`src/rtl/instr_mem_prog.sv`:
```
// instr_mem_prog: byte-addressed instruction memory loaded serially by a host.
//
// A host streams the program one byte at a time over a valid/ready handshake.
// Once the final byte arrives, or the memory fills, the block enters RUN and
// releases the core. Fetches are combinational, little-endian 32-bit words.
// Any fetch outside the loaded extent, misaligned, or made outside RUN
// returns HALT_WORD.
//
// Ports:
//   CLK, RST                         clock (rising edge), async active-low reset
//   Load_Start                       request to (re)enter LOAD
//   Load_Valid/Load_Data/Load_Last   byte stream in, ascending addresses
//   Load_Ready                       loader accepts a byte (high only in LOAD)
//   Load_Count                       bytes accepted in the current or last load
//   Load_Done                        high in RUN
//   Overflow_Err                     sticky: memory filled without Load_Last
//   CPU_Hold                         core stall, high unless in RUN
//   Read_Address                     fetch byte address
//   Instruction                      fetched word (combinational)
//   Misaligned                       Read_Address[1:0] != 0
module instr_mem_prog #(
  parameter int unsigned            INST_WIDTH = 32,
  parameter int unsigned            ADDR_WIDTH = 8,
  parameter logic [INST_WIDTH-1:0]  HALT_WORD  = 32'hFFFF_FFFF
) (
  input  logic                  CLK,
  input  logic                  RST,
  input  logic                  Load_Start,
  input  logic                  Load_Valid,
  input  logic [7:0]            Load_Data,
  input  logic                  Load_Last,
  output logic                  Load_Ready,
  output logic [ADDR_WIDTH:0]   Load_Count,
  output logic                  Load_Done,
  output logic                  Overflow_Err,
  output logic                  CPU_Hold,
  input  logic [INST_WIDTH-1:0] Read_Address,
  output logic [INST_WIDTH-1:0] Instruction,
  output logic                  Misaligned
);

  localparam int unsigned Depth = 2 ** ADDR_WIDTH;

  localparam logic [1:0] ST_IDLE = 2'd0;
  localparam logic [1:0] ST_LOAD = 2'd1;
  localparam logic [1:0] ST_RUN  = 2'd2;

  // Count value once every byte of the memory has been written.
  localparam logic [ADDR_WIDTH:0] FULL_COUNT = {1'b1, {ADDR_WIDTH{1'b0}}};

  logic [1:0]            r_state;
  // The write pointer and the accepted-byte count always move together, so a
  // single register serves as both.
  logic [ADDR_WIDTH:0]   r_count;
  logic [ADDR_WIDTH:0]   r_prog_end;
  logic                  r_overflow;
  logic [7:0]            r_mem [Depth];

  logic                  w_handshake;
  logic [ADDR_WIDTH:0]   w_count_inc;

  assign w_handshake = Load_Valid && (r_state == ST_LOAD);
  assign w_count_inc = r_count + {{ADDR_WIDTH{1'b0}}, 1'b1};

  always_ff @(posedge CLK or negedge RST) begin
    if (!RST) begin
      r_state    <= ST_IDLE;
      r_count    <= '0;
      r_prog_end <= '0;
      r_overflow <= 1'b0;
    end else begin
      unique case (r_state)
        ST_IDLE: begin
          if (Load_Start) begin
            r_state <= ST_LOAD;
            r_count <= '0;
          end
        end
        ST_LOAD: begin
          if (w_handshake) begin
            r_count <= w_count_inc;
            if (Load_Last) begin
              r_prog_end <= w_count_inc;
              r_state    <= ST_RUN;
            end else if (w_count_inc == FULL_COUNT) begin
              r_prog_end <= FULL_COUNT;
              r_overflow <= 1'b1;
              r_state    <= ST_RUN;
            end
          end
        end
        ST_RUN: begin
          if (Load_Start) begin
            r_state    <= ST_LOAD;
            r_count    <= '0;
            r_prog_end <= '0;
            r_overflow <= 1'b0;
          end
        end
        default: r_state <= ST_IDLE;
      endcase
    end
  end

  // Memory is deliberately not reset; Prog_End gates every read.
  always_ff @(posedge CLK) begin
    if (w_handshake) begin
      r_mem[r_count[ADDR_WIDTH-1:0]] <= Load_Data;
    end
  end

  assign Load_Ready   = (r_state == ST_LOAD);
  assign Load_Done    = (r_state == ST_RUN);
  assign CPU_Hold     = (r_state != ST_RUN);
  assign Load_Count   = r_count;
  assign Overflow_Err = r_overflow;

  // Fetch path
  logic [ADDR_WIDTH-1:0] w_a0;
  logic [ADDR_WIDTH-1:0] w_a1;
  logic [ADDR_WIDTH-1:0] w_a2;
  logic [ADDR_WIDTH-1:0] w_a3;
  logic [ADDR_WIDTH:0]   w_last_byte;
  logic                  w_out_of_range;
  logic                  w_past_end;
  logic [31:0]           w_word;

  assign w_a0 = Read_Address[ADDR_WIDTH-1:0];
  assign w_a1 = w_a0 + ADDR_WIDTH'(1);
  assign w_a2 = w_a0 + ADDR_WIDTH'(2);
  assign w_a3 = w_a0 + ADDR_WIDTH'(3);

  // Widened by one bit so a word straddling the top of memory cannot wrap
  // back into the valid range.
  assign w_last_byte    = {1'b0, w_a0} + (ADDR_WIDTH + 1)'(3);
  assign w_past_end     = (w_last_byte >= r_prog_end);
  assign w_out_of_range = |Read_Address[INST_WIDTH-1:ADDR_WIDTH];
  assign Misaligned     = |Read_Address[1:0];

  assign w_word = {r_mem[w_a3], r_mem[w_a2], r_mem[w_a1], r_mem[w_a0]};

  always_comb begin
    Instruction = w_word;
    if ((r_state != ST_RUN) || Misaligned || w_out_of_range || w_past_end) begin
      Instruction = HALT_WORD;
    end
  end

endmodule

```
`config.mk`:
```
export PLATFORM = asap7
export DESIGN_NAME = instr_mem_prog
export DESIGN_NICKNAME = d
export VERILOG_FILES = /design/src/rtl/instr_mem_prog.sv
export SDC_FILE = /design/constraint.sdc
export NUM_CORES = 2
export LEC_CHECK = 0
export BUFFER_PORTS_ARGS = -buffer_cell BUFx4_ASAP7_75t_R
export CORE_MARGIN = 1.2
export CORE_UTILIZATION = 64
export CORNER = WC
export DETAILED_ROUTE_END_ITERATION = 16
export HOLD_SLACK_MARGIN = 15.0
export PLACE_DENSITY = 0.94
export SYNTH_ARGS = -nofsm -noshare
export SYNTH_HDL_FRONTEND = slang
export SYNTH_SLANG_ARGS = --single-unit
```
`constraint.sdc`:
```
# times in ps, capacitances in fF
create_clock -name CLK -period 940 [get_ports CLK]
set_clock_uncertainty 15 [all_clocks]
set_input_delay 141 -clock CLK [delete_from_list [all_inputs] [get_ports CLK]]
set_output_delay 141 -clock CLK [all_outputs]
set_load 1 [all_outputs]
```
* Word-level counts from Yosys, hierarchy flattened *
Memories as Yosys holds them, arrays and structs flattened.
Index checks and enable logic that the tools add are counted.

storage, ports and cells
  register bits = 21
  bits in writable memories = 2,048
  input port bits = 45
  output and inout bits = 46
  logic and storage cells = 55
  memories = 1

memory list
  name   words  width  rd ports  clocked after memory_dff  wr ports  line  source
  r_mem  256    8      4         0                         1         57    logic [7:0] r_mem [Depth];

cells by class
  add/subtract/negate cells = 5
  order comparisons = 1
  equality and inequality tests = 10
  muxes and demuxes = 20
  reductions and logical operators = 14

operators with widths
  kind                                                                     count
  9-bit two-way mux                                                        5
  9-bit one-hot mux with 2 select lines                                    2
  32-bit two-way mux                                                       1
  24-bit OR reduction                                                      1
  8-bit by 2-bit adder with 8-bit output, second input constant            2
  8-bit by 2-bit adder with 9-bit output, second input constant            1
  9-bit by 1-bit adder with 9-bit output, second input constant            1
  9-bit equality test, second input constant                               1
  9-bit >= comparator                                                      1
  8-bit by 1-bit adder with 8-bit output, second input constant            1
  2-bit two-way mux                                                        4
  1-bit two-way mux                                                        6
  2-bit by 1-bit inequality test with 1-bit output, second input constant  3
  2-bit inequality test, second input constant                             3
  3-bit AND reduction                                                      2
  5-bit AND reduction                                                      1
  2-bit one-hot mux with 2 select lines                                    1
  4-bit AND reduction                                                      1
  2-bit nonzero test                                                       2
  2-bit OR reduction                                                       2
  1-bit logical OR                                                         3
  3-bit by 2-bit inequality test with 1-bit output, second input constant  1
  2-bit by 1-bit equality test with 1-bit output, second input constant    1
  2-bit equality test, second input constant                               1
  other kinds (3)                                                          3

* Logic depth before layout (Yosys ltp) *
  word-level depth = 6
  mapped depth = 14
  depth with buffers taken out = 9

* Worst setup path after synthesis *
OpenSTA, ideal clock, no wires.

  path kind = input -> output
  start point = input port Read_Address[5]
  end point = output port Instruction[9]
  arrival time = 668.8 ps
  data required time = 784.0 ps
  path slack = 115.2 ps
  stages on the path = 11
  buffers on the path = 3
  cells stage by stage = BUFx2 > AND5x1 > XNOR2x2 > AO21x1 > BUFx2 > AND2x2 > BUFx2 > OA211x2 > OR3x1 > OR3x1 > AO21x1

on the way
  cells in the longest elaborated chain, start to end = 4
  elaborated cells on any way between the ends = 6
  those cells by class = add/sub (2); order compare (1); mux (1); reduce/logical (1); memory (1)

ends and longest elaborated chain
  element                                                                         line  source
  start: declaration                                                              37    input logic [INST_WIDTH-1:0] Read_Address,
  branches (longest 3 deep; another with 8-bit by 1-bit adder with 8-bit output)  -
  32-bit two-way mux *                                                            144   if ((r_state != ST_RUN) || Misaligned || w_out_of_range || w_past_end) begin
  end: declaration                                                                38    output logic [INST_WIDTH-1:0] Instruction,

Every way passes the cells marked *.

* Worst setup path in the final report *
  start point = input port Read_Address[2]
  end point = output port Instruction[31]

on the way
  cells in the longest elaborated chain, start to end = 4
  elaborated cells on any way between the ends = 6
  those cells by class = add/sub (2); order compare (1); mux (1); reduce/logical (1); memory (1)

ends and longest elaborated chain
  element                                                                         line
  branches (longest 3 deep; another with 8-bit by 2-bit adder with 8-bit output)  -
  32-bit two-way mux *                                                            144

Marked as above.

==> key figures <==
Timing
  – Worst-margin pin slew: 362 ps
  – Pins over their slew limit: 82
  – Final TNS setup: -1261 ps
  – # setup viols final: 32
  – Slew margin rel.: -0.130
  – Highest Clock Rate: 1000 MHz
  – Tcrit/Tclk final: 1.06
  – Final min period: 995 ps
  – RSZ-0062 raised after global routing: yes
  – Final hold vios: 0
  – Final Worst Setup Slack: -55.3 ps

Logic synthesis
  – Main combinational cell family by area after synthesis: compound AO/OA/AOI/OAI gates
  – Register bit total from synthesis: 2,069
  – Yosys cell types: 47
  – Compound-Gate Fraction of Synth Area: 0.384
  – Mapped Cells: 18,772
  – Ys Warns: 1
  – Syn_area_per_cell: 0.115 um^2
  – Ys flop type: DFFHQNx1
  – Ys async rst share: 0.0101
  – Seq/Total Area, Yosys: 0.281
  – Xor and xnor area share after synthesis: 0.00269
  – Simple-gate share of the synthesized area: 0.239
  – Adder-cell share of the synthesized area: 0
  – Post-Syn Area: 2150 um^2

Placed design
  – Post-DP HPWL: 52,500 um
  – Dpl cells: 19,124
  – PortBufs: 90
  – Placed Area: 2190 um^2
  – GP Congestion: 0.727
  – Setup WS pre-CTS: -66.3 ps

Setup path
  – Critical path class: primary input to output port
  – Arrival @ worst endpoint: 839 ps
  – CP Data Required Time: 784 ps
  – CP Launch Type: primary input
  – Nature of the critical path endpoint: output port
  – Critical path peak fanout: 47

Pwr
  – Final Total Pwr: 5510 uW
  – Power Density: 2420 nW/um^2
  – Leak Pwr: 28.4 uW
  – Peak VDD IR: 0.00204 V

Cells and area
  – Nets: 18,749
  – Layout cell share with drive strength beyond 1: 0.338
  – Antenna diodes: 0
  – Final Instance Count excl. Fillers: 19,443
  – Most frequent cells in the layout: 3,255 x AO21x1, 2,341 x OA211x2, 2,206 x NOR2x1, 2,048 x DFFHQNx1, 1,311 x NAND2x1
  – Area grow syn2layout: 5.98%
  – Leading cell type in the layout, fill and taps excluded: AO21x1
  – Final instance area: 2280 um^2

Run status
  – Failing checks: max-slew violations, negative setup slack
  – Status: finished, violations left

Clocking
  – Worst-path clk slew: 23 ps
  – Clock sinks: 2,069
  – Worst-Skew Late Latency: 181 ps
  – H-tree Lvls: 3
  – CTS tree: done
  – Clock root buffer: BUFx16f
  – Clk buf depth: 4
  – CTS Buf Count: 118

Detailed routing
  – Pre-antenna DRT Iters: 9
  – Iteration-0 DRC count of the detailed router: 9,273
  – Drt via density: 10.3
  – Routed WL: 77,500 um
  – M4 Wirelength: 19,700 um
  – Vias: 201,072
  – Routed wl M3: 32,800 um
  – DRC: 0
  – WL M2: 16,800 um
  – Routed Antenna Nets: 0
  – WL/cell: 3.99 um

Min path
  – Worst hold path type: primary input to register

Floorplanning
  – Row cnt: 214
  – Core area: 3340 um^2
  – Chip height: 60.4 um
  – I/O pin count: 91
  – Width of the chip: 60.4 um
  – Initial core utilization: 0.643
  – DIE AREA: 3640 um^2

GRT
  – First-pass GRT wire length: 105,000 um
  – GRT Resource Usage Total: 0.237
  – Total gr overflow: 0
  – Largest net degree at the start of global routing: 88
  – Vias in the first global route: 167,241

Flow run
  – Max Cap Viol: 0
-- state kept, by name, summed over array words and instances (netlist names) --
signal,count
r_state,2
r_prog_end,9
Overflow_Err,1
r_mem,2048
Load_Count,9
-- worst max-delay path: stages --
cell and delay [ps]:
BUFx12 36, OR3x2 80, BUFx5 86, AO221x1 66, OA211x2 54, OA21x2 39, AO21x1 43, OA211x2 59
OA211x2 66, OR3x1 65, BUFx4f 36
-- Yosys cell counts, types with 55 or more instances --
library cell	instances	area, um^2
INVx1	1101	48.2
OA211x2	2341	273
BUFx2	1828	133
OR2x2	101	8.84
NOR2x1	2207	193
AND2x2	993	86.9
BUFx3	153	13.4
AO221x1	468	68.2
OR3x1	747	65.3
OA21x2	620	63.3
AO21x1	3277	287
DFFHQNx1	2048	597
AND3x1	379	33.2
OAI21x1	56	6.53
OR4x1	57	5.82
NAND2x1	1315	115
AOI21x1	526	61.4
AOI211x1	73	12.8
AO22x1	55	7.22
-- path summary, 6_finish.rpt --
| path | from | end | slack [ps] | cells after the start |
|---|---|---|---|---|
| hold reg to reg | r_mem[255][2]$_DFFE_PP_ | r_mem[255][2]$_DFFE_PP_ | 91 | 2 |
| setup / recovery | Read_Address[2] | Instruction[31] | -55 | 11 |
| hold / removal | Load_Data[3] | r_mem[121][3]$_DFFE_PP_ | 41 | 2 |
| max in group asynchronous | RST | r_prog_end[6]$_DFFE_PN0P_ | 823 | 4 |
| setup reg to reg | r_state[0]$_DFFE_PN0P_ | r_mem[12][5]$_DFFE_PP_ | 133 | 8 |
| min in group asynchronous | RST | r_state[0]$_DFFE_PN0P_ | 41 | 4 |
-- per-stage QoR --
stage	hold WS, ps	utilization
2_1_floorplan	83.5	-
4_1_cts	18.0	0.680
6_report	41.0	0.681
3_3_place_gp	87.3	0.653
3_5_place_dp	89.5	0.653
5_1_grt	33.5	0.681
-- where the power goes --
part           internal, uW  switching, uW  leakage, uW  total [uW]
logic                   606            731         20.0        1360
registers              2110           48.8         6.85        2160
clock network          1180            811         1.45        1990
-- area by class of cell --
| type | count | area (um^2) |
|---|---|---|
| clock buffer | 165 | 61.1 |
| clock inverter | 50 | 7.81 |
| fill | 13191 | 1070 |
| inverter | 1103 | 48.9 |
| multi-input combinational | 13578 | 1350 |
| sequential | 2069 | 605 |
| tap | 644 | 18.8 |
| tie | 21 | 0.919 |
| timing repair buffer | 1812 | 191 |
| timing repair inverter | 1 | 0.117 |
-- cell families (layout without fill, tap and decap cells) --
kind of cell	after synthesis	after routing
AO/OA/AOI/OAI	7696	7697
AND/OR/NAND/NOR	5845	5845
buffers and inverters	3125	3131
flip-flops	2069	2069
XOR/XNOR	36	36
other	1	21
-- layer usage --
metal | up-vias | global-route usage | share of wire
M1 | 66115 | - | -
M4 | 6011 | 0.180 | 0.25
M5 | 1051 | 0.111 | 0.086
M2 | 99463 | 0.450 | 0.22
M3 | 28354 | 0.435 | 0.42
M7 | - | 0.00129 | 0.0028
M6 | 78 | 0.00179 | 0.016
-- repair_timing --
action                     CTS  global route
hold endpoints to repair   152             0
setup endpoints to repair   32            32
setup buffers               58            13
hold buffers                15             0
gates resized for setup    270            93
pin swaps                   56            36
cloned                      11            10
No activity file was read; power rests on OpenSTA's default activity.
